--- src/rtl/uart_program_loader_pkg.sv ---
// Shared types and defaults for the UART boot-time program loader.
package uart_program_loader_pkg;

    // Collector FSM states
    typedef enum logic [2:0] {
        ST_IDLE,
        ST_LEN_LO,
        ST_DATA_HI,
        ST_DATA_LO,
        ST_DONE,
        ST_ERROR
    } load_state_t;

    localparam int          BYTE_W                 = 8;
    localparam int          BYTES_PER_WORD         = 2;
    localparam logic [15:0] MAP_INIT_ADDR_DEFAULT  = 16'd30;
    localparam int          TIMEOUT_CYCLES_DEFAULT = 50000;

    // True while a load is in progress (header seen, image not finished or aborted)
    function automatic logic is_loading(input load_state_t s);
        return (s == ST_LEN_LO) || (s == ST_DATA_HI) || (s == ST_DATA_LO);
    endfunction

endpackage

--- src/rtl/uart_program_loader_if.sv ---
// Byte-receive and memory-write request signals between the loader and its neighbours.
interface uart_program_loader_if #(
    parameter int ADDR_WIDTH = 16,
    parameter int DATA_WIDTH = 16
);
    logic [7:0]            rx_data;
    logic                  rx_valid;
    logic                  mem_req;
    logic [ADDR_WIDTH-1:0] mem_addr;
    logic [DATA_WIDTH-1:0] mem_data;
    logic                  mem_ready;

    // Loader side: consumes bytes, issues memory writes
    modport master (
        input  rx_data, rx_valid, mem_ready,
        output mem_req, mem_addr, mem_data
    );

    // Environment side: UART receiver and memory controller
    modport slave (
        output rx_data, rx_valid, mem_ready,
        input  mem_req, mem_addr, mem_data
    );
endinterface

--- src/rtl/uart_program_loader_word_buffer.sv ---
// One-entry holding register for an assembled word and its target address.
// overflow flags that the entry is occupied and not leaving this cycle,
// so a push now would have nowhere to go.
module uart_program_loader_word_buffer #(
    parameter int ADDR_WIDTH = 16,
    parameter int DATA_WIDTH = 16
) (
    input  logic                  clk,
    input  logic                  rst,
    input  logic                  push,
    input  logic                  pop,
    input  logic                  flush,
    input  logic [ADDR_WIDTH-1:0] push_addr,
    input  logic [DATA_WIDTH-1:0] push_data,
    output logic                  valid,
    output logic [ADDR_WIDTH-1:0] addr,
    output logic [DATA_WIDTH-1:0] data,
    output logic                  overflow
);

    assign overflow = valid && !pop;

    // Entry register: a push may refill the slot in the same cycle it is popped
    always_ff @(posedge clk) begin
        if (rst) begin
            valid <= 1'b0;
            addr  <= '0;
            data  <= '0;
        end else if (flush) begin
            valid <= 1'b0;
        end else if (push && !overflow) begin
            valid <= 1'b1;
            addr  <= push_addr;
            data  <= push_data;
        end else if (pop) begin
            valid <= 1'b0;
        end
    end

endmodule

--- src/rtl/uart_program_loader.sv ---
// Boot loader: collects a length-prefixed big-endian word stream from the UART
// and writes it to memory from address 0, diverting the map-init word to a
// dedicated output. Releases the CPU once the last write has been accepted.
module uart_program_loader
    import uart_program_loader_pkg::*;
#(
    parameter int                    ADDR_WIDTH     = 16,
    parameter int                    DATA_WIDTH     = 16,
    parameter logic [ADDR_WIDTH-1:0] MAP_INIT_ADDR  = ADDR_WIDTH'(MAP_INIT_ADDR_DEFAULT),
    parameter int                    TIMEOUT_CYCLES = TIMEOUT_CYCLES_DEFAULT
) (
    input  logic                     clk,
    input  logic                     rst,
    uart_program_loader_if.master    bus,
    output logic [DATA_WIDTH-1:0]    mem_map_init_value,
    output logic                     cpu_enable,
    output logic                     load_active,
    output logic                     error
);

    localparam int CNT_W = $clog2(TIMEOUT_CYCLES + 1);

    load_state_t state, state_next;

    logic [BYTE_W-1:0]                len_hi;
    logic [BYTE_W-1:0]                hi_byte;
    logic [15:0]                      words_left;
    logic [ADDR_WIDTH-1:0]            wr_addr;
    logic [CNT_W-1:0]                 idle_cnt;
    logic                             timeout;

    logic                             take_len_hi;
    logic                             take_len_lo;
    logic                             take_hi;
    logic                             push_word;

    logic [15:0]                      len_full;
    logic [BYTES_PER_WORD*BYTE_W-1:0] word_in;

    logic                             buf_valid;
    logic                             buf_pop;
    logic                             buf_flush;
    logic                             buf_overflow;
    logic [ADDR_WIDTH-1:0]            buf_addr;
    logic [DATA_WIDTH-1:0]            buf_data;

    logic                             writer_active;
    logic                             is_map;

    assign len_full = {len_hi, bus.rx_data};
    assign word_in  = {hi_byte, bus.rx_data};
    assign timeout  = (idle_cnt == CNT_W'(TIMEOUT_CYCLES));

    // Collector state register
    always_ff @(posedge clk) begin
        if (rst) state <= ST_IDLE;
        else     state <= state_next;
    end

    // Collector next-state and byte-capture strobes; timeout and overrun abort to ERROR
    always_comb begin
        state_next  = state;
        take_len_hi = 1'b0;
        take_len_lo = 1'b0;
        take_hi     = 1'b0;
        push_word   = 1'b0;
        case (state)
            ST_IDLE: begin
                if (bus.rx_valid) begin
                    take_len_hi = 1'b1;
                    state_next  = ST_LEN_LO;
                end
            end
            ST_LEN_LO: begin
                if (timeout) begin
                    state_next = ST_ERROR;
                end else if (bus.rx_valid) begin
                    take_len_lo = 1'b1;
                    state_next  = (len_full == 16'd0) ? ST_DONE : ST_DATA_HI;
                end
            end
            ST_DATA_HI: begin
                if (timeout) begin
                    state_next = ST_ERROR;
                end else if (bus.rx_valid) begin
                    take_hi    = 1'b1;
                    state_next = ST_DATA_LO;
                end
            end
            ST_DATA_LO: begin
                if (timeout) begin
                    state_next = ST_ERROR;
                end else if (words_left == 16'd0) begin
                    // Last word collected; finish only once its write has drained
                    if (!buf_valid) state_next = ST_DONE;
                end else if (bus.rx_valid) begin
                    push_word = 1'b1;
                    if (buf_overflow)            state_next = ST_ERROR;
                    else if (words_left == 16'd1) state_next = ST_DATA_LO;
                    else                          state_next = ST_DATA_HI;
                end
            end
            ST_DONE:  state_next = ST_DONE;
            ST_ERROR: state_next = ST_ERROR;
            default:  state_next = ST_IDLE;
        endcase
    end

    // Header, high-byte and address/word-count bookkeeping
    always_ff @(posedge clk) begin
        if (rst) begin
            len_hi     <= '0;
            hi_byte    <= '0;
            words_left <= '0;
            wr_addr    <= '0;
        end else begin
            if (take_len_hi) len_hi     <= bus.rx_data;
            if (take_len_lo) words_left <= len_full;
            if (take_hi)     hi_byte    <= bus.rx_data;
            if (push_word && !buf_overflow) begin
                wr_addr    <= wr_addr + ADDR_WIDTH'(1);
                words_left <= words_left - 16'd1;
            end
        end
    end

    // Inter-byte idle counter; holds at the limit so the abort is not missed
    always_ff @(posedge clk) begin
        if (rst)                                   idle_cnt <= '0;
        else if (bus.rx_valid)                     idle_cnt <= '0;
        else if (!is_loading(state))               idle_cnt <= '0;
        else if (!timeout)                         idle_cnt <= idle_cnt + CNT_W'(1);
    end

    uart_program_loader_word_buffer #(
        .ADDR_WIDTH (ADDR_WIDTH),
        .DATA_WIDTH (DATA_WIDTH)
    ) u_word_buffer (
        .clk       (clk),
        .rst       (rst),
        .push      (push_word),
        .pop       (buf_pop),
        .flush     (buf_flush),
        .push_addr (wr_addr),
        .push_data (DATA_WIDTH'(word_in)),
        .valid     (buf_valid),
        .addr      (buf_addr),
        .data      (buf_data),
        .overflow  (buf_overflow)
    );

    // Writer: memory words wait for mem_ready, the map-init word drains in one cycle
    assign writer_active = buf_valid && is_loading(state);
    assign is_map        = (buf_addr == MAP_INIT_ADDR);
    assign buf_pop       = writer_active && (is_map || bus.mem_ready);
    assign buf_flush     = (state == ST_ERROR);

    assign bus.mem_req   = writer_active && !is_map;
    assign bus.mem_addr  = buf_addr;
    assign bus.mem_data  = buf_data;

    // Capture of the diverted map-init word
    always_ff @(posedge clk) begin
        if (rst)                     mem_map_init_value <= '0;
        else if (writer_active && is_map) mem_map_init_value <= buf_data;
    end

    assign cpu_enable  = (state == ST_DONE);
    assign error       = (state == ST_ERROR);
    assign load_active = is_loading(state);

endmodule

--- src/flat_wrapper.sv ---
// flat-port wrapper written by rule: the top's interface ports become plain ports
module uart_program_loader_flat import uart_program_loader_pkg::*;
#(
    parameter int                    ADDR_WIDTH     = 16,
    parameter int                    DATA_WIDTH     = 16,
    parameter logic [ADDR_WIDTH-1:0] MAP_INIT_ADDR  = ADDR_WIDTH'(MAP_INIT_ADDR_DEFAULT),
    parameter int                    TIMEOUT_CYCLES = TIMEOUT_CYCLES_DEFAULT
)
  (clk, rst, mem_map_init_value, cpu_enable, load_active, error, bus_rx_data, bus_rx_valid, bus_mem_ready, bus_mem_req, bus_mem_addr, bus_mem_data);
  uart_program_loader_if #(.ADDR_WIDTH(ADDR_WIDTH), .DATA_WIDTH(DATA_WIDTH)) bus_i ();
  input  logic clk;
  input  logic rst;
  output logic [DATA_WIDTH-1:0] mem_map_init_value;
  output logic cpu_enable;
  output logic load_active;
  output logic error;
  input wire logic [$bits(bus_i.rx_data)-1:0] bus_rx_data;
  input wire logic [$bits(bus_i.rx_valid)-1:0] bus_rx_valid;
  input wire logic [$bits(bus_i.mem_ready)-1:0] bus_mem_ready;
  output wire logic [$bits(bus_i.mem_req)-1:0] bus_mem_req;
  output wire logic [$bits(bus_i.mem_addr)-1:0] bus_mem_addr;
  output wire logic [$bits(bus_i.mem_data)-1:0] bus_mem_data;
  assign bus_i.rx_data = bus_rx_data;
  assign bus_i.rx_valid = bus_rx_valid;
  assign bus_i.mem_ready = bus_mem_ready;
  assign bus_mem_req = bus_i.mem_req;
  assign bus_mem_addr = bus_i.mem_addr;
  assign bus_mem_data = bus_i.mem_data;
  uart_program_loader #(.ADDR_WIDTH(ADDR_WIDTH), .DATA_WIDTH(DATA_WIDTH), .MAP_INIT_ADDR(MAP_INIT_ADDR), .TIMEOUT_CYCLES(TIMEOUT_CYCLES)) u_core (.clk(clk), .rst(rst), .bus(bus_i), .mem_map_init_value(mem_map_init_value), .cpu_enable(cpu_enable), .load_active(load_active), .error(error));
endmodule
--- config.mk ---
export PLATFORM = ihp-sg13g2
export DESIGN_NAME = uart_program_loader_flat
export DESIGN_NICKNAME = d
export VERILOG_FILES = /design/src/rtl/uart_program_loader_pkg.sv /design/src/rtl/uart_program_loader_if.sv /design/src/rtl/uart_program_loader_word_buffer.sv /design/src/rtl/uart_program_loader.sv /design/src/flat_wrapper.sv
export SDC_FILE = /design/constraint.sdc
export NUM_CORES = 1
export LEC_CHECK = 0
export ABC_AREA = 1
export BUFFER_PORTS_ARGS = -buffer_cell sg13g2_buf_2
export CORE_ASPECT_RATIO = 1.4
export CORE_MARGIN = 22
export CORE_UTILIZATION = 40
export DETAILED_ROUTE_END_ITERATION = 7
export HOLD_SLACK_MARGIN = 0.1
export PLACE_DENSITY = 0.58
export SLEW_MARGIN = 10
export SYNTH_ARGS = -nofsm -noshare
export SYNTH_HDL_FRONTEND = slang
export SYNTH_HIERARCHICAL = 1
export SYNTH_SLANG_ARGS = --single-unit
--- constraint.sdc ---
create_clock -name clk -period 2.15 [get_ports clk]
set_input_delay 0.43 -clock clk [delete_from_list [all_inputs] [get_ports clk]]
set_output_delay 0.43 -clock clk [all_outputs]
set_load 0.005 [all_outputs]
Yosys cells after proc, flatten, opt, wreduce, memory -nomap -nowiden
Cells that the tools add are included.
- add/sub/neg operators: 3
- $mul: 0
- divide/modulo/power cells: 0
- order comparisons: 0
- equality and inequality tests: 13
- shift-type cells: 0
- multiplexer cells: 25
- bitwise gates (word level): 2
- reduce and logical (&&, ||, !) cells: 21
- operator list (operator ; count):
    $mux W3 ; 11
    $add A16 B1 Y16 const B ; 2
    $logic_not A16 Y1 ; 2
    $mux W16 ; 2
    $pmux W3 S6 ; 1
    $eq A16 B1 Y1 const B ; 1
    $eq A16 B16 Y1 const B ; 1
    $eq A16 B5 Y1 const B ; 1
    $sub A16 B1 Y16 const B ; 1
    $mux W1 ; 11
    $eq A3 B2 Y1 const B ; 2
    $eq A3 B3 Y1 const B ; 2
    $logic_and A1 B1 Y1 ; 6
    $ne A3 B2 Y1 const B ; 2
    $reduce_and A5 Y1 ; 1
    $ne A4 B2 Y1 const B ; 1
    $ne A4 B3 Y1 const B ; 1
    $reduce_bool A2 Y1 ; 2
    $eq A3 B1 Y1 const B ; 1
    $logic_not A1 Y1 ; 3
    $logic_not A3 Y1 ; 1
    $logic_or A1 B1 Y1 ; 3
    $reduce_or A3 Y1 ; 1
    $ne A2 B2 Y1 const B ; 1
    3 further kinds ; 4
- register bits: 116
- latch bits: 0
- memory bits (writable): 0
- ROM bits: 0
- input bits: 12
- output and inout port bits: 52
- word-level logic and storage cells: 74
- memories kept: 0

Logic depth before layout (Yosys ltp)
Gate-level depths: netlist of the first run.
- depth in word-level cells: 12
- mapped depth: 16
- depth with buffers taken out: 15

Hierarchy
Netlist of the first run, hierarchy kept.
- by module, submodules not included (module ; times used ; cells each ; area each (um2) ; sequential area each (um2)):
    uart_program_loader ; 1 ; 546 ; 7845.1 ; 4066.1
    uart_program_loader_word_buffer ; 1 ; 215 ; 3064.5 ; 1616.6

Worst setup path before layout of the first run
No wires, ideal clock.
- path type: flip-flop to flip-flop
- from: reg u_core.state[1]
- to: reg u_core.wr_addr[13]
- setup time: 0.122 ns
- data arrival time: 1.495 ns
- data required time: 2.028 ns
- setup slack: 0.533 ns
- cell stages (with the launch flop): 16
- buffers on the path: 2
- period minus slack after synthesis: 1.617 ns
- cell sequence: dfrbpq_1 -> buf_1 -> nor2_1 -> nor2_1 -> nand2_1 -> a21oi_1 -> inv_1 -> nand2_2 -> inv_1 -> inv_1 -> nand4_1 -> buf_4 -> nor3_2 -> nand2_1 -> xor2_1 -> nor2_1
- cells in the longest elaborated chain, start to end: 9
- elaborated cells between the ends (all ways): 12
- classes of those cells: eq/ne (3); mux (1); reduce/logical (8)
- ends and longest elaborated chain (what ; line ; source):
    from (decl) ; uart_program_loader.sv:23 ; load_state_t state, state_next;
    from (signal assigned) ; uart_program_loader.sv:57 ; else state <= state_next;
    $eq A3 B1 Y1 / $eq A3 B2 Y1 (equally long branches) ; - ;
    $logic_or A1 B1 Y1 ; - ;
    $logic_or A1 B1 Y1 (*) ; - ;
    named net load_active ; flat_wrapper.sv:15 ; output logic load_active;
    $logic_and A1 B1 Y1 (*) ; uart_program_loader.sv:153 ; assign writer_active = buf_valid && is_loading(state);
    $logic_and A1 B1 Y1 (*) ; uart_program_loader.sv:155 ; assign buf_pop = writer_active && (is_map || bus.mem_ready);
    named net u_core.buf_pop ; uart_program_loader.sv:41 ; logic buf_pop;
    $logic_not A1 Y1 (*) ; uart_program_loader_word_buffer.sv:21 ; assign overflow = valid && !pop;
    $logic_and A1 B1 Y1 (*) ; uart_program_loader_word_buffer.sv:21 ;
    named net u_core.buf_overflow ; uart_program_loader.sv:43 ; logic buf_overflow;
    $logic_not A1 Y1 (*) ; uart_program_loader.sv:120 ; if (push_word && !buf_overflow) begin
    $logic_and A1 B1 Y1 (*) ; uart_program_loader.sv:120 ;
    to (signal assigned) ; uart_program_loader.sv:121 ; wr_addr <= wr_addr + ADDR_WIDTH'(1);
    to (decl) ; uart_program_loader.sv:28 ; logic [ADDR_WIDTH-1:0] wr_addr;
The timed path passes the listed nets; every way through them passes the cells marked *.
A chain may end at the register's enable or synchronous reset.

Worst setup path in the final report of the first run
- from: reg u_core.state[1]
- to: reg u_core.words_left[7]
- cells in the longest elaborated chain, start to end: 10
- elaborated cells between the ends (all ways): 15
- classes of those cells: eq/ne (3); mux (3); reduce/logical (9)
- ends and longest elaborated chain (what ; line ; source):
    $eq A3 B1 Y1 / $eq A3 B2 Y1 (equally long branches) ; uart_program_loader_pkg.sv:21 ; return (s == ST_LEN_LO) || (s == ST_DATA_HI) || (s == ST_DATA_LO);
    $logic_or A1 B1 Y1 ; uart_program_loader_pkg.sv:21 ;
    $logic_or A1 B1 Y1 (*) ; uart_program_loader_pkg.sv:21 ;
    $logic_and A1 B1 Y1 (*) ; uart_program_loader.sv:153 ;
    $logic_and A1 B1 Y1 (*) ; uart_program_loader.sv:155 ;
    named net u_core.buf_pop ; uart_program_loader.sv:41 ;
    $logic_not A1 Y1 (*) ; uart_program_loader_word_buffer.sv:21 ;
    $logic_and A1 B1 Y1 (*) ; uart_program_loader_word_buffer.sv:21 ;
    named net u_core.buf_overflow ; uart_program_loader.sv:43 ;
    $logic_not A1 Y1 (*) ; uart_program_loader.sv:120 ;
    $logic_and A1 B1 Y1 (*) ; uart_program_loader.sv:120 ;
    $mux W16 / $reduce_bool A2 Y1 (equally long branches) ; - ;
    to (signal assigned) ; uart_program_loader.sv:118 ; if (take_len_lo) words_left <= len_full;
    to (signal assigned) ; uart_program_loader.sv:122 ; words_left <= words_left - 16'd1;
    to (decl) ; uart_program_loader.sv:27 ; logic [15:0] words_left;
Marks and branches as above.

==> results of run 1 <==
-- area by class of cell --
cell class	instances	area (sq um)	share of cell area
clock buffers	49	1504	0.1072
clock inverters	12	65.32	0.004656
inverters	120	658.6	0.04695
tie cells	116	841.9	0.06001
multi-input cells	488	4287	0.3056
repair buffers	118	988.8	0.07049
flip-flops and latches	116	5683	0.4051
-- what timing repair did --
item / 4_1_cts / 5_1_grt
endpoints found under the setup margin: 0 / 24
hold buffers: 0 / 0
resized for setup: 0 / 3
setup buffers: 0 / 2
-- stage by stage --
| step | power [mW] | setup slack [ns] | hold slack, ns | instance area [sq um] |
|---|---|---|---|---|
| floorplan | 4.113 | 0.5327 | 0.2659 | 11740 |
| finish | 7.484 | 0.2294 | 0.2589 | 14030 |
| detailed placement | 4.417 | 0.1562 | 0.2785 | 12440 |
| global route | 7.833 | -0.01127 | 0.2315 | 14030 |
| global placement | 4.416 | 0.2001 | 0.2750 | 12440 |
| CTS | 7.528 | 0.1069 | 0.2478 | 14010 |
-- sequential cells by signal (all words and copies together), names as in the netlist --
name                        count
u_core/hi_byte                  8
u_core/u_word_buffer/data      16
u_core/idle_cnt                16
u_core/mem_map_init_value      16
u_core/u_word_buffer/valid      1
u_core/words_left              16
u_core/state                    3
u_core/u_word_buffer/addr      16
u_core/wr_addr                 16
u_core/len_hi                   8
-- cells by family (layout without fill, tap and decap cells) --
kind of cell           after synthesis  after routing  synth area share
XOR/XNOR                             5              5          0.006652
flip-flops                         116            116            0.5209
AO/OA/AOI/OAI                      117            117            0.1001
other                                2            116          0.001330
AND/OR/NAND/NOR                    366            366            0.2856
buffers and inverters              155            299           0.08548
-- final timing paths --
path	start	endpoint	slack, ns	depth (start not counted)
worst max register to register	u_core/state[1]	u_core/words_left[7]	0.23	16
worst min register to register	u_core/hi_byte[1]	u_core/hi_byte[1]	0.28	2
worst min-delay path	rst	u_core/state[2]	0.26	2
worst max-delay path	u_core/state[1]	u_core/words_left[7]	0.23	16
-- where the power goes --
part | switching, mW | internal [mW]
Clock | 0.866 | 2.22
Combinational | 0.638 | 0.416
Sequential | 0.111 | 3.24
-- per-layer routing --
layer | GRT usage | wire (microns)
Metal5 | 0 | 2
Metal2 | 0.1741 | 11640
Metal3 | 0.1004 | 8849
Metal4 | 0 | 254
-- cell usage in the layout, fill, tap and decap left out --
| cell type | n |
|---|---|
| buf_8 | 34 |
| xor2_1 | 3 |
| xnor2_1 | 2 |
| nand2_2 | 6 |
| nor2_1 | 75 |
| a21o_1 | 4 |
| tiehi | 116 |
| nand2b_1 | 34 |
| nor3_2 | 3 |
| buf_2 | 64 |
| nand2_1 | 85 |
| inv_4 | 1 |
| a21oi_1 | 54 |
| o21ai_1 | 50 |
| nor2b_1 | 38 |
| nor4_1 | 10 |
| nor2b_2 | 2 |
| and2_1 | 7 |
| buf_1 | 53 |
| dfrbpq_1 | 116 |
| a22oi_1 | 9 |
| inv_1 | 131 |
| and3_1 | 2 |
| nor3_1 | 44 |
| nand3_1 | 46 |
| nand3b_1 | 1 |
| nor2_2 | 6 |
| nand4_1 | 7 |
| buf_16 | 16 |
==> qor.txt, run 1 <==
GLOBAL ROUTING
--------------------------------------------------------------------------------
Via count of the first global-routing pass                                  5357
Number of antenna violations at the first check in global routing              0
Maximum number of pins on one net before global-route repair                  17
Overall overflow remaining after global route                                  0
Total Routing Usage GR                                                   0.06662
First-pass GRT wire length                                          33680 microns

TIMING
--------------------------------------------------------------------------------
Total Neg Setup Slack                                                       0 ns
Number of max-fanout violations in the final report                            1
Maximum clock rate                                                     520.7 MHz
Final period demand of the worst path                                   1.921 ns
Final hold viol count                                                          0
# setup viols final                                                            0
Tightest slew margin relative to the limit                                0.8351
Final period util                                                         0.8933
RSZ-0062 raised after global routing                                         yes
Transition time at the pin with the least slew margin                  0.4136 ns
Max Transition Viols Final                                                     0
Maximum clock skew at final layout                                    0.01048 ns

CLOCK NETWORK
--------------------------------------------------------------------------------
Clock Latency Late Sink                                                  0.37 ns
Clock tree from TritonCTS                                                   done
Clock H-tree levels                                                            5
Number of clock buffers inserted by TritonCTS                                 49
Root Buffer Master                                                         buf_8
Clk pin slew, worst setup/hold paths                                     0.02 ns
CTS Sinks                                                                    116
Buffer depth of the longest clock path                                         3

FINAL LAYOUT
--------------------------------------------------------------------------------
Non-filler instance count after layout                                      1019
Count of fill cells added during filler insertion                           1581
Area grow syn2layout                                                      28.59%
Share of post-route cells with drive strength above 1                     0.1295
Layout Nets                                                                 1021
Antenna fix cells                                                              0
Post-layout utilization of the core                                       0.5228

STATUS
--------------------------------------------------------------------------------
Run status                                                          complete, but fails checks
Failing checks                                                      max-fanout violations

ROUTE
--------------------------------------------------------------------------------
Residual antenna-violating net count after detailed routing                    0
Post-detailed-route via-to-cell ratio                                      5.132
Post-detailed-route wirelength per cell                             20.35 microns
Routed wire length                                                  20740 microns
Remaining DRCs                                                                 0
Number of vias after detailed routing                                       5229
First-pass iteration count of the detailed router                              4
Iteration-0 DRC count of the detailed router                                 220

SETUP PATH
--------------------------------------------------------------------------------
Buffers & Inverters on Critical Path                                           6
Type of the worst setup path                                             reg2reg
Required time of the worst setup path                                    2.39 ns
List of cells traversed by the critical path                        nor2_1, nor2_2, nand2_1, a21oi_1, inv_1, nand2_2, inv_1, inv_1, nand4_1, buf_1, buf_1, buf_1, nor2_1, a22oi_1, nor2_1, nor2b_1
Largest driver fanout on the critical path                                     8
Cell at the slowest stage of the critical path                          dfrbpq_1
CP Data Arrival Time                                                     2.16 ns
Endpoint kind of the worst setup timing path                           flip-flop
Critical Path Source Type                                              flip-flop
Worst path top cell family by delay                                 simple AND/OR/NAND/NOR gates
Highest cell delay on the worst timing path                              0.24 ns

SYNTH
--------------------------------------------------------------------------------
Cell type with the largest total area after synthesis                   dfrbpq_1
Most numerous cell in the Yosys netlist                                    inv_1
Avg Cell Area, Syn                                                   14.34 sq um
Flip-flop and latch count after synthesis                                    116
Commonest cells post-synth                                          inv_1 (119), dfrbpq_1 (116), nand2_1 (85)
Synth Instances                                                              761
Yosys warning count                                                            5
Share of the yosys chip area belonging to registers                       0.5209
Leading post-synthesis cells by cell area                           dfrbpq_1 (52%), inv_1 (5.9%), nand2_1 (5.7%)
Mapped Area                                                          10910 sq um
Prevailing post-synth register cell                                     dfrbpq_1
Synth top area share                                                      0.5209
Number of library cell types mapped by synthesis                              28

HOLD PATH
--------------------------------------------------------------------------------
Worst hold path class                                                     in2reg

PLACEMENT
--------------------------------------------------------------------------------
Placer Congestion                                                         0.4928
Port buffer count                                                             63
Cells after DPL                                                              956
HPWL after detailed placement                                       15660 microns

RUN
--------------------------------------------------------------------------------
Max-cap violations                                                             0

FLOORPLANNING
--------------------------------------------------------------------------------
Area of the placeable core                                           26840 sq um
Standard-cell row count                                                       51
Overall die width                                                   183.6 microns
Starting Density                                                          0.4066
# IOs                                                                         64
Number of tapcells                                                             0
Total Die Area                                                       43950 sq um
Die extent in y                                                     239.4 microns

PWR
--------------------------------------------------------------------------------
Standby leakage power                                                   871.1 nW
Largest vdd supply drop                                                 9.798 mV
Power per cell area                                                 533.5 nW/um^2

(Power assumes the default switching activity.)
==> run 2, diff against run 1 <==
Settings changed: CORE_MARGIN 22 to 25.
==> qor.txt, run 2 (synthesized netlist as in run 1, its figures left out) <==
FLOORPLANNING
--------------------------------------------------------------------------------
# IOs                                                                         64   unchanged
Number of tapcells                                                             0   unchanged
Area of the placeable core                                           26740 sq um   was 26840 sq um
Die extent in y                                                     245.4 microns   was 239.4 microns
Overall die width                                                   189.6 microns   was 183.6 microns
Total Die Area                                                       46520 sq um   was 43950 sq um
Standard-cell row count                                                       51   unchanged
Starting Density                                                          0.4080   was 0.4066

SETUP PATH
--------------------------------------------------------------------------------
Required time of the worst setup path                                    2.39 ns   about the same
Minimum setup slack among reg-to-reg paths                               0.25 ns   was 0.23 ns
Critical Path Source Type                                              flip-flop   unchanged
Largest driver fanout on the critical path                                     7   was 8
Dominant cell type by count on the critical path                           inv_1
Cell at the slowest stage of the critical path                          dfrbpq_1   unchanged
Highest cell delay on the worst timing path                              0.19 ns   was 0.24 ns
Endpoint of the lowest-slack register-to-register path              u_core/words_left[7]   unchanged
Type of the worst setup path                                             reg2reg   unchanged
Endpoint kind of the worst setup timing path                           flip-flop   unchanged
Origin of the critical flop-to-flop path                            u_core/u_word_buffer/addr[10]   was u_core/state[1]
List of cells traversed by the critical path                        nor4_1, and2_1, nand2_1, a21oi_1, inv_1, nand2_2, inv_1, inv_1, nand4_1, buf_1, buf_1, o21ai_1, a21oi_1, nor2b_1   was nor2_1, nor2_2, nand2_1, a21oi_1, inv_1, nand2_2, inv_1, inv_1, nand4_1, buf_1, buf_1, buf_1, nor2_1, a22oi_1, nor2_1, nor2b_1
Depth of the worst register-to-register path                                  14   was 16
CP Data Arrival Time                                                     2.14 ns   was 2.16 ns

TIMING
--------------------------------------------------------------------------------
Transition time at the pin with the least slew margin                  0.3721 ns   was 0.4136 ns
Max Transition Viols Final                                                     0   unchanged
RSZ-0062 raised after global routing                                          no   was yes
Total Neg Setup Slack                                                       0 ns   unchanged
# setup viols final                                                            0   unchanged
Maximum clock rate                                                     527.3 MHz   was 520.7 MHz
Final period demand of the worst path                                   1.896 ns   was 1.921 ns
Number of max-fanout violations in the final report                            1   unchanged
Maximum clock skew at final layout                                    0.01864 ns   was 0.01048 ns
Final hold viol count                                                          0   unchanged
Tightest slew margin relative to the limit                                0.8516   was 0.8351
Final period util                                                         0.8821   was 0.8933

HOLD PATH
--------------------------------------------------------------------------------
Cells on Worst Hold Path                                                       2   unchanged
Hold_sp                                                                      rst   unchanged
Worst hold path class                                                     in2reg   unchanged
End of the worst hold path                                          u_core/state[2]   unchanged

CLOCK NETWORK
--------------------------------------------------------------------------------
Buffer depth of the longest clock path                                         3   unchanged
Clock tree from TritonCTS                                                   done   unchanged
Clock Latency Late Sink                                                  0.37 ns   about the same
Root Buffer Master                                                         buf_8   unchanged
CTS Sinks                                                                    116   unchanged
Clk pin slew, worst setup/hold paths                                     0.02 ns   about the same
Number of clock buffers inserted by TritonCTS                                 49   unchanged
Clock H-tree levels                                                            5   unchanged

ROUTE
--------------------------------------------------------------------------------
Metal3 wirelength from detailed routing                             8906 microns   was 8849 microns
Remaining DRCs                                                                 0   unchanged
Residual antenna-violating net count after detailed routing                    0   unchanged
First-pass iteration count of the detailed router                              4   unchanged
Routed wire length                                                  21090 microns   was 20740 microns
Iteration-0 DRC count of the detailed router                                 249   was 220
Metal2 WL                                                           11820 microns   was 11640 microns
Routed length on Metal4                                              357 microns   was 254 microns
Post-detailed-route via-to-cell ratio                                      5.130   was 5.132
Post-detailed-route wirelength per cell                             20.75 microns   was 20.35 microns
Number of vias after detailed routing                                       5212   was 5229

FINAL LAYOUT
--------------------------------------------------------------------------------
Layout Nets                                                                 1018   was 1021
Most used cells in the layout excluding fill and tap cells          inv_1 (131), dfrbpq_1 (116), tiehi (116)   unchanged
Antenna fix cells                                                              0   unchanged
Count of fill cells added during filler insertion                           1608   was 1581
Share of post-route cells with drive strength above 1                     0.1329   was 0.1295
Area grow syn2layout                                                      28.34%   was 28.59%
Post-layout utilization of the core                                       0.5236   was 0.5228
Commonest non-fill, non-tap cell in the layout                             inv_1   unchanged

GLOBAL ROUTING
--------------------------------------------------------------------------------
Total Routing Usage GR                                                   0.06239   was 0.06662
Maximum number of pins on one net before global-route repair                  17   unchanged
Number of antenna violations at the first check in global routing              0   unchanged
Via count of the first global-routing pass                                  5438   was 5357
First-pass GRT wire length                                          33720 microns   was 33680 microns
Overall overflow remaining after global route                                  0   unchanged

PLACEMENT
--------------------------------------------------------------------------------
Placer Congestion                                                         0.5207   was 0.4928
Port buffer count                                                             63   unchanged
HPWL after detailed placement                                       15820 microns   was 15660 microns

PWR
--------------------------------------------------------------------------------
Power after layout                                                      7.500 mW   was 7.484 mW
Power per cell area                                                 535.7 nW/um^2   was 533.5 nW/um^2
Largest vdd supply drop                                                 12.37 mV   was 9.798 mV
Standby leakage power                                                   860.8 nW   was 871.1 nW

STATUS
--------------------------------------------------------------------------------
Run status                                                          complete, but fails checks   unchanged
Failing checks                                                      max-fanout violations   unchanged

RUN
--------------------------------------------------------------------------------
Max-cap violations                                                             0   unchanged

==> run 2: cell count changes in the layout (fill, tap and decap cells not counted), sizes merged <==
cell / delta
buf: -3
==> run 2: final cells by class <==
class	count	area (sq um)	share of cell area
Multi-Input combinational cell	488	4295	0.3067
Clock buffer	49	1504	0.1074
Clock inverter	12	65.32	0.004665
Timing Repair Buffer	115	954.4	0.06816
Inverter	120	658.6	0.04704
Sequential cell	116	5683	0.4059
Tie cell	116	841.9	0.06013
==> run 2: timing repair <==
action / in CTS / in global routing
setup endpoints to repair: 0 / 28
setup buffers: 0 / 4
hold buffers: 0 / 0
gates resized for setup: 0 / 5
==> run 2: report_power, final <==
group	total, mW	internal [mW]	switching (mW)
Sequential	3.35	3.23	0.117
Combinational	1.05	0.411	0.637
Clock	3.10	2.22	0.882
==> run 2: worst max-delay path by stage <==
| stage | slack, ns | start | endpoint |
|---|---|---|---|
| after global routing | 0.009 | u_core/u_word_buffer/addr[10] | u_core/wr_addr[15] |
| after CTS | 0.12 | u_core/state[1] | u_core/wr_addr[10] |
| after detailed placement | 0.13 | u_core/state[1] | u_core/wr_addr[10] |
| final | 0.25 | u_core/u_word_buffer/addr[10] | u_core/words_left[7] |
| after global placement | 0.09 | u_core/state[1] | u_core/wr_addr[6] |
| after floorplan | 0.53 | u_core/state[1] | u_core/wr_addr[13] |
==> run 2: routing by layer <==
layer,GRT usage,part of all wire,up-vias
Metal1,-,-,2911
Metal2,0.1623,0.56,2233
Metal3,0.09440,0.42,68
Metal4,0,0.017,0
Metal5,0,0,-
==> run 2: stage by stage <==
step                      instance area [sq um]  setup slack (ns)  hold WS [ns]  instances
after floorplan                           11740            0.5327        0.2659        875
after global placement                    12390           0.09338        0.2765        951
after detailed placement                  12390            0.1345        0.2800        951
after CTS                                 13960            0.1207        0.1986       1012
after global routing                      14000          0.008690        0.1939       1016
final                                     14000            0.2535        0.2250       1016
==> run 2: critical path, delay by kind of cell (launching register included) <==
| family | cells | cell delay [ns] |
|---|---|---|
| AO/OA/AOI/OAI | 3 | 0.33 |
| AND/OR/NAND/NOR | 6 | 0.72 |
| buffers and inverters | 5 | 0.52 |
| flip-flops | 1 | 0.19 |
